`src/rtl/tx_framer_if.sv`:
```
// tx_framer_if: SPI byte input handshake plus RF frame line and status of tx_framer.
interface tx_framer_if #(parameter int FIFO_DEPTH = 16);
   logic [7:0] din;
   logic din_vld, din_rdy, tx_out, tx_busy, bit_stb, done, ovf;
   logic [$clog2(FIFO_DEPTH):0] fifo_cnt;
   modport master (output din, din_vld, input din_rdy, tx_out, tx_busy, bit_stb, done, ovf, fifo_cnt);
   modport slave (input din, din_vld, output din_rdy, tx_out, tx_busy, bit_stb, done, ovf, fifo_cnt);
endinterface

```
`src/rtl/tx_framer.sv`:
```
// tx_framer: byte FIFO feeding a serial RF framer (preamble, sync, payload, CRC-8, idle gap).
module tx_framer #(
   parameter int BIT_DIV = 16,
   parameter int PREAMBLE_BYTES = 2,
   parameter logic [7:0] SYNC_WORD = 8'hD3,
   parameter int PKT_BYTES = 8,
   parameter int FIFO_DEPTH = 16,
   parameter int GAP_BITS = 8
) (
   input logic clk,
   input logic rst,
   tx_framer_if.slave bus
);
   localparam int AW = $clog2(FIFO_DEPTH);
   localparam int CW = AW + 1;
   localparam int DW = $clog2(BIT_DIV);
   typedef enum logic [2:0] {IDLE, PREAMBLE, SYNC, PAYLOAD, CRC, GAP} state_t;
   state_t state_q, state_d;
   logic [DW-1:0] div_q, div_d;
   logic [2:0] bit_q, bit_d;
   logic [15:0] bc_q, bc_d;
   logic [7:0] sh_q, sh_d, crc_q, crc_d, nb;
   logic tx_q, tx_d, done_q, done_d, ovf_q, ovf_d, ld;
   logic [AW-1:0] wr_q, wr_d, rd_q, rd_d;
   logic [CW-1:0] cnt_q, cnt_d;
   logic [7:0] mem [FIFO_DEPTH];
   logic push, pop, stb, adv;
   assign bus.din_rdy = cnt_q != CW'(FIFO_DEPTH);
   assign push = bus.din_vld && bus.din_rdy;
   assign stb = state_q != IDLE && div_q == '0;
   assign adv = state_q != IDLE && div_q == DW'(BIT_DIV - 1);
   // each payload byte leaves the FIFO on the strobe of its first bit
   assign pop = state_q == PAYLOAD && stb && bit_q == 3'd7;
   always_comb begin
      ovf_d = ovf_q | (bus.din_vld & ~bus.din_rdy);
      wr_d = push ? wr_q + 1'b1 : wr_q;
      rd_d = pop ? rd_q + 1'b1 : rd_q;
      cnt_d = cnt_q + CW'(push) - CW'(pop);
      div_d = (state_q == IDLE || adv) ? '0 : div_q + 1'b1;
      crc_d = (state_q == PAYLOAD && stb) ? ({crc_q[6:0], 1'b0} ^ ((crc_q[7] ^ tx_q) ? 8'h07 : 8'h00)) : crc_q;
      state_d = state_q;
      bit_d = bit_q;
      bc_d = bc_q;
      sh_d = sh_q;
      tx_d = tx_q;
      done_d = 1'b0;
      ld = 1'b0;
      nb = mem[rd_q];
      if (state_q == IDLE) begin
         if (cnt_q >= CW'(PKT_BYTES)) begin
            state_d = PREAMBLE;
            bc_d = '0;
            crc_d = '0;
            ld = 1'b1;
            nb = 8'hAA;
         end
      end else if (adv && state_q != GAP && bit_q != 3'd0) begin
         bit_d = bit_q - 3'd1;
         tx_d = sh_q[bit_q - 3'd1];
      end else if (adv) begin
         ld = 1'b1;
         unique case (state_q)
            PREAMBLE: if (bc_q == 16'(PREAMBLE_BYTES - 1)) begin state_d = SYNC; nb = SYNC_WORD; end
                      else begin bc_d = bc_q + 16'd1; nb = 8'hAA; end
            SYNC: begin state_d = PAYLOAD; bc_d = '0; end
            PAYLOAD: if (bc_q == 16'(PKT_BYTES - 1)) begin state_d = CRC; nb = crc_q; end
                     else bc_d = bc_q + 16'd1;
            CRC: begin state_d = GAP; bc_d = '0; ld = 1'b0; tx_d = 1'b0; end
            default: begin
               ld = 1'b0;
               if (bc_q == 16'(GAP_BITS - 1)) begin state_d = IDLE; done_d = 1'b1; end
               else bc_d = bc_q + 16'd1;
            end
         endcase
      end
      if (ld) begin
         sh_d = nb;
         tx_d = nb[7];
         bit_d = 3'd7;
      end
   end
   always_ff @(posedge clk or negedge rst) begin
      if (!rst) begin
         state_q <= IDLE;
         div_q <= '0;
         bit_q <= '0;
         bc_q <= '0;
         sh_q <= '0;
         crc_q <= '0;
         tx_q <= 1'b0;
         done_q <= 1'b0;
         ovf_q <= 1'b0;
         wr_q <= '0;
         rd_q <= '0;
         cnt_q <= '0;
      end else begin
         state_q <= state_d;
         div_q <= div_d;
         bit_q <= bit_d;
         bc_q <= bc_d;
         sh_q <= sh_d;
         crc_q <= crc_d;
         tx_q <= tx_d;
         done_q <= done_d;
         ovf_q <= ovf_d;
         wr_q <= wr_d;
         rd_q <= rd_d;
         cnt_q <= cnt_d;
      end
   end
   always_ff @(posedge clk) begin
      if (push) mem[wr_q] <= bus.din;
   end
   assign bus.tx_out = tx_q;
   assign bus.tx_busy = state_q != IDLE;
   assign bus.bit_stb = stb;
   assign bus.done = done_q;
   assign bus.ovf = ovf_q;
   assign bus.fifo_cnt = cnt_q;
endmodule
```
`src/flat_wrapper.sv`:
```
// flat-port wrapper written by rule: the top's interface ports become plain ports
module tx_framer_flat 
#(
   parameter int BIT_DIV = 16,
   parameter int PREAMBLE_BYTES = 2,
   parameter logic [7:0] SYNC_WORD = 8'hD3,
   parameter int PKT_BYTES = 8,
   parameter int FIFO_DEPTH = 16,
   parameter int GAP_BITS = 8
)
  (clk, rst, bus_din, bus_din_vld, bus_din_rdy, bus_tx_out, bus_tx_busy, bus_bit_stb, bus_done, bus_ovf, bus_fifo_cnt);
  tx_framer_if #(.FIFO_DEPTH(FIFO_DEPTH)) bus_i ();
  input logic clk;
  input logic rst;
  input wire logic [$bits(bus_i.din)-1:0] bus_din;
  input wire logic [$bits(bus_i.din_vld)-1:0] bus_din_vld;
  output wire logic [$bits(bus_i.din_rdy)-1:0] bus_din_rdy;
  output wire logic [$bits(bus_i.tx_out)-1:0] bus_tx_out;
  output wire logic [$bits(bus_i.tx_busy)-1:0] bus_tx_busy;
  output wire logic [$bits(bus_i.bit_stb)-1:0] bus_bit_stb;
  output wire logic [$bits(bus_i.done)-1:0] bus_done;
  output wire logic [$bits(bus_i.ovf)-1:0] bus_ovf;
  output wire logic [$bits(bus_i.fifo_cnt)-1:0] bus_fifo_cnt;
  assign bus_i.din = bus_din;
  assign bus_i.din_vld = bus_din_vld;
  assign bus_din_rdy = bus_i.din_rdy;
  assign bus_tx_out = bus_i.tx_out;
  assign bus_tx_busy = bus_i.tx_busy;
  assign bus_bit_stb = bus_i.bit_stb;
  assign bus_done = bus_i.done;
  assign bus_ovf = bus_i.ovf;
  assign bus_fifo_cnt = bus_i.fifo_cnt;
  tx_framer #(.BIT_DIV(BIT_DIV), .PREAMBLE_BYTES(PREAMBLE_BYTES), .SYNC_WORD(SYNC_WORD), .PKT_BYTES(PKT_BYTES), .FIFO_DEPTH(FIFO_DEPTH), .GAP_BITS(GAP_BITS)) u_core (.clk(clk), .rst(rst), .bus(bus_i));
endmodule
```
`config.mk`:
```
export PLATFORM = asap7
export DESIGN_NAME = tx_framer_flat
export DESIGN_NICKNAME = d
export VERILOG_FILES = /design/src/rtl/tx_framer_if.sv /design/src/rtl/tx_framer.sv /design/src/flat_wrapper.sv
export SDC_FILE = /design/constraint.sdc
export NUM_CORES = 1
export LEC_CHECK = 0
export ABC_AREA = 1
export BUFFER_PORTS_ARGS = -buffer_cell BUFx4_ASAP7_75t_R
export CORE_ASPECT_RATIO = 0.75
export CORE_MARGIN = 1.2
export CORE_UTILIZATION = 35
export CORNER = BC
export CTS_CLUSTER_DIAMETER = 30
export DETAILED_ROUTE_END_ITERATION = 8
export SYNTH_ARGS = -nofsm -noshare
export SYNTH_HDL_FRONTEND = slang
export SYNTH_SLANG_ARGS = --single-unit
```
`constraint.sdc`:
```
# times in ps, capacitances in fF
create_clock -name clk -period 258 [get_ports clk]
set_input_delay 12.9 -clock clk [delete_from_list [all_inputs] [get_ports clk]]
set_output_delay 12.9 -clock clk [all_outputs]
set_load 1 [all_outputs]
```
==> run summary <==
STATUS
-------------------------------------------------------------------------------------
Status                                                                   finished, final reports clean

GLOBAL ROUTING
-------------------------------------------------------------------------------------
Global-route wire length before repair                                        4620 um
Vias in the first global route                                                   8381
Gr usage total                                                                 0.0738
Pin count of the biggest net entering global routing                               59
Total overflow reported by the global router                                        0

ROUTE
-------------------------------------------------------------------------------------
Detail Route M3 WL                                                            1270 um
Wire length on M4                                                              270 um
Number of remaining DRC errors                                                      0
Drt first pass iters                                                                4
Routed via count divided by cell count                                           7.29
Total routed wire length on the M2 layer                                      1440 um
Wirelength per Cell                                                           2.28 um
Initial detailed-routing violation count                                          146
Number of vias in the routed layout                                              9658
Total routed wirelength                                                       3020 um
Count of nets left with antenna violations after detail routing                     0

TIMING
-------------------------------------------------------------------------------------
Count of pins over their slew limit                                                 0
Finish-stage setup viols                                                            0
Clock tree skew after final layout                                            7.28 ps
Final critical-path share of the clock period                                   0.979
Post-route minimum period                                                      252 ps
Worst Hold Margin                                                            0.790 ps
Endpoints failing hold                                                              0
Slew headroom                                                                   0.180
Fin Setup TNS                                                                    0 ps
Slew of the pin with the lowest slew margin                                    262 ps
Final worst slack                                                             5.54 ps
Upper clock frequency limit                                                  3960 MHz

YOSYS
-------------------------------------------------------------------------------------
Post-Syn Area per Cell                                                      0.133 um2
Most used standard cells in the synthesized netlist                      NAND2x1 (151), DFFHQNx1 (128), AO21x1 (108)
Post-synthesis cell count                                                        1060
Area of the mapped netlist                                                    141 um2
Cell types occupying the most area after synthesis                       DFFHQNx1 (26%), DFFASRHQNx1 (16%), NAND2x1 (9.4%), OA21x2 (7.5%), AO21x1 (6.7%)
Dominant cell type by area after synthesis                                   DFFHQNx1
Most instantiated flip-flop cell in the synthesis netlist                    DFFHQNx1
Library cells used by synthesis                                                    36
Synth warnings                                                                      1
Seq cells post-synth                                                              186
Area share of the leading cell type in the synthesized netlist                  0.265
Most instantiated library cell after synthesis                                NAND2x1
Register area share after synthesis                                             0.421
Fraction of synthesis flops using an asynchronous set or reset pin              0.312

MIN PATH
-------------------------------------------------------------------------------------
Type of the worst min-delay path                                             in2async

CTS
-------------------------------------------------------------------------------------
CTS buffer count                                                                   17
CTS tree                                                                         done
Skew-Pair Late Insertion Delay                                                  62 ps
Clock-pin slew of the registers on the worst-case setup and hold paths          11 ps
Root cell of the clock tree                                                     BUFx8
Clk buf depth                                                                       2
H-tree level count                                                                  4
Clock sink total                                                                  186

POWER
-------------------------------------------------------------------------------------
IR Drop Worst-Case VDD                                                       0.0100 V
Power density over cell area                                             29500 mW/mm2
Seq pwr share                                                                   0.426
P_leak                                                                        98.8 nW
Switching Power                                                               1.45 mW
Net switching fraction of the power                                             0.307
Combinational Power Share                                                       0.322
Clock network power share                                                       0.252
Internal power component                                                      3.28 mW

FLOORPLAN
-------------------------------------------------------------------------------------
Die Wd                                                                        25.6 um
Die footprint                                                                 506 um2
Chip height                                                                   19.8 um
CORE AREA                                                                     393 um2
# rows                                                                             63
Count of boundary I/O pins                                                         22
Starting Density                                                                0.359

CRITICAL PATH
-------------------------------------------------------------------------------------
Depth of the worst register-to-register path                                       12
Required time at the worst-slack endpoint                                      304 ps
Kind of start point of the critical path                                         flop
Worst path max stage delay                                                      53 ps
Endpoint type of the worst setup path                                            flop
Largest fanout on the critical path                                                 3
Combined buffer and inverter count along the critical path                          2
Highest-delay cell along the critical path                                DFFASRHQNx1
CP Depth                                                                           12
Cell type group with the largest total delay on the critical path        simple AND/OR/NAND/NOR gates
Series of cell instances along the critical path                         INVx5 -> NOR2x2 -> NAND2x2 -> NOR2x2 -> AND2x4 -> XOR2x2 -> AND2x4 -> FAx1 -> INVx1 -> AO21x1 -> OA21x2 -> XOR2x2
Kind of critical path                                                         reg2reg
CP arrival                                                                     298 ps

PLACE
-------------------------------------------------------------------------------------
Worst setup slack after placement                                             5.94 ps
Cell Area, Placed                                                             150 um2
Gp weighted congestion                                                          0.555
Number of input and output port buffers inserted                                   21
Placed wire-length estimate after detailed placement                          2030 um

JOB
-------------------------------------------------------------------------------------
Reported max-cap violation count                                                    0

FINAL LAYOUT
-------------------------------------------------------------------------------------
Share of final-layout standard cells stronger than drive strength 1             0.267
Final standard cell area without fillers                                      160 um2
Ant. Diodes                                                                         0
Final core area utilization                                                     0.408
Layout overhead on the synthesized area                                         13.8%
Nets@finish                                                                      1198

## layout make-up
class	instances	area, um2
Clock buffer	21	6.09
Clock inverter	11	1.39
Fill cell	1867	233
Inverter	94	4.32
Multi-Input combinational cell	721	73.5
Sequential cell	186	59.3
Tap cell	126	3.67
Tie cell	58	2.54
Timing Repair Buffer	108	9.59
## placed cells by master (no fill, tap or decap), drive strengths merged, types with 4 or more instances in the layout
cell type	Yosys	routed
DFFASRHQN	58	58
AND3	34	34
DFFHQN	128	128
AOI21	64	64
OAI21	39	39
XOR2	17	17
AO21	108	108
NAND3	9	9
NOR2	106	106
AND2	27	27
AO22	6	6
OAI22	14	14
OA21	104	104
TIEHI	1	58
BUF	58	129
OR4	4	4
AND4	5	5
NOR3	8	8
OR2	5	5
AOI22	5	5
INV	94	103
NAND2	153	153
## sequential cells by signal (all words and copies together) (netlist names)
register and flops:
u_core.bus.ovf 1, u_core.rd_q 4, u_core.state_q 3, u_core.div_q 4
u_core.bc_q 16, u_core.wr_q 4, u_core.crc_q 8, u_core.bit_q 3
u_core.bus.fifo_cnt 5, u_core.sh_q 8, u_core.mem 128, u_core.bus.tx_out 1
u_core.bus.done 1
## final timing paths
path                              startpoint                endpoint  slack [ps]
setup / recovery           u_core.state_q[2]  u_core.bus.fifo_cnt[4]           6
hold / removal                           rst          u_core.bc_q[6]         0.8
setup reg to reg           u_core.state_q[2]  u_core.bus.fifo_cnt[4]           6
hold reg to reg               u_core.sh_q[7]          u_core.sh_q[7]          40
max in group asynchronous                rst          u_core.wr_q[1]         179
min in group clk                  bus_din[6]       u_core.mem[15][6]           4
## timing repair
action,4_1_cts,5_1_grt
hold buffers,27,0
endpoints found under the setup margin,0,17
setup buffers,0,2
endpoints found under the hold margin,187,0
gates resized for setup,0,6
## power by group through the flow
stage                     sequential [mW]  clock [mW]  combinational (mW)
final                                2.01        1.19                1.52
after global routing                 2.04        1.24                1.60
after CTS                            2.01        1.20                1.53
after detailed placement             2.04           0                1.51
after global placement               2.04           0                1.50
after floorplan                      2.03           0                1.33
## worst reg2reg max path, stage delays in order (launching register included)
cell and delay (ps):
DFFASRHQNx1 53, INVx5 11, NOR2x2 12, NAND2x2 14, NOR2x2 12, AND2x4 16, XOR2x2 26, AND2x4 15
FAx1 13, INVx1 15, AO21x1 15, OA21x2 16, XOR2x2 23
## metal layers
layer / track usage / part of all wire / up-vias
M2: 0.205 / 0.48 / 5506
M1: - / - / 3687
M3: 0.123 / 0.42 / 421
M4: 0.0221 / 0.090 / 44
M7: 0 / 0 / -
M5: 0.0146 / 0.014 / 0
M6: 0 / 0 / 0
## logic make-up after synthesis
logic type | share of synthesized area
AO/OA/AOI/OAI | 0.264
XOR/XNOR | 0.0216
adder cells (fa/ha/maj) | 0.00145
buffers and inverters | 0.0615
flip-flops | 0.421
other | 0.000310
AND/OR/NAND/NOR | 0.231
## through the flow
step / total power, mW / cells
after detailed placement: 3.55 / 1264
after CTS: 4.74 / 1323
after global placement: 3.54 / 1264
after floorplan: 3.36 / 1117
final: 4.73 / 1325
after global routing: 4.87 / 1325
Power figures use the tool's default switching activity.
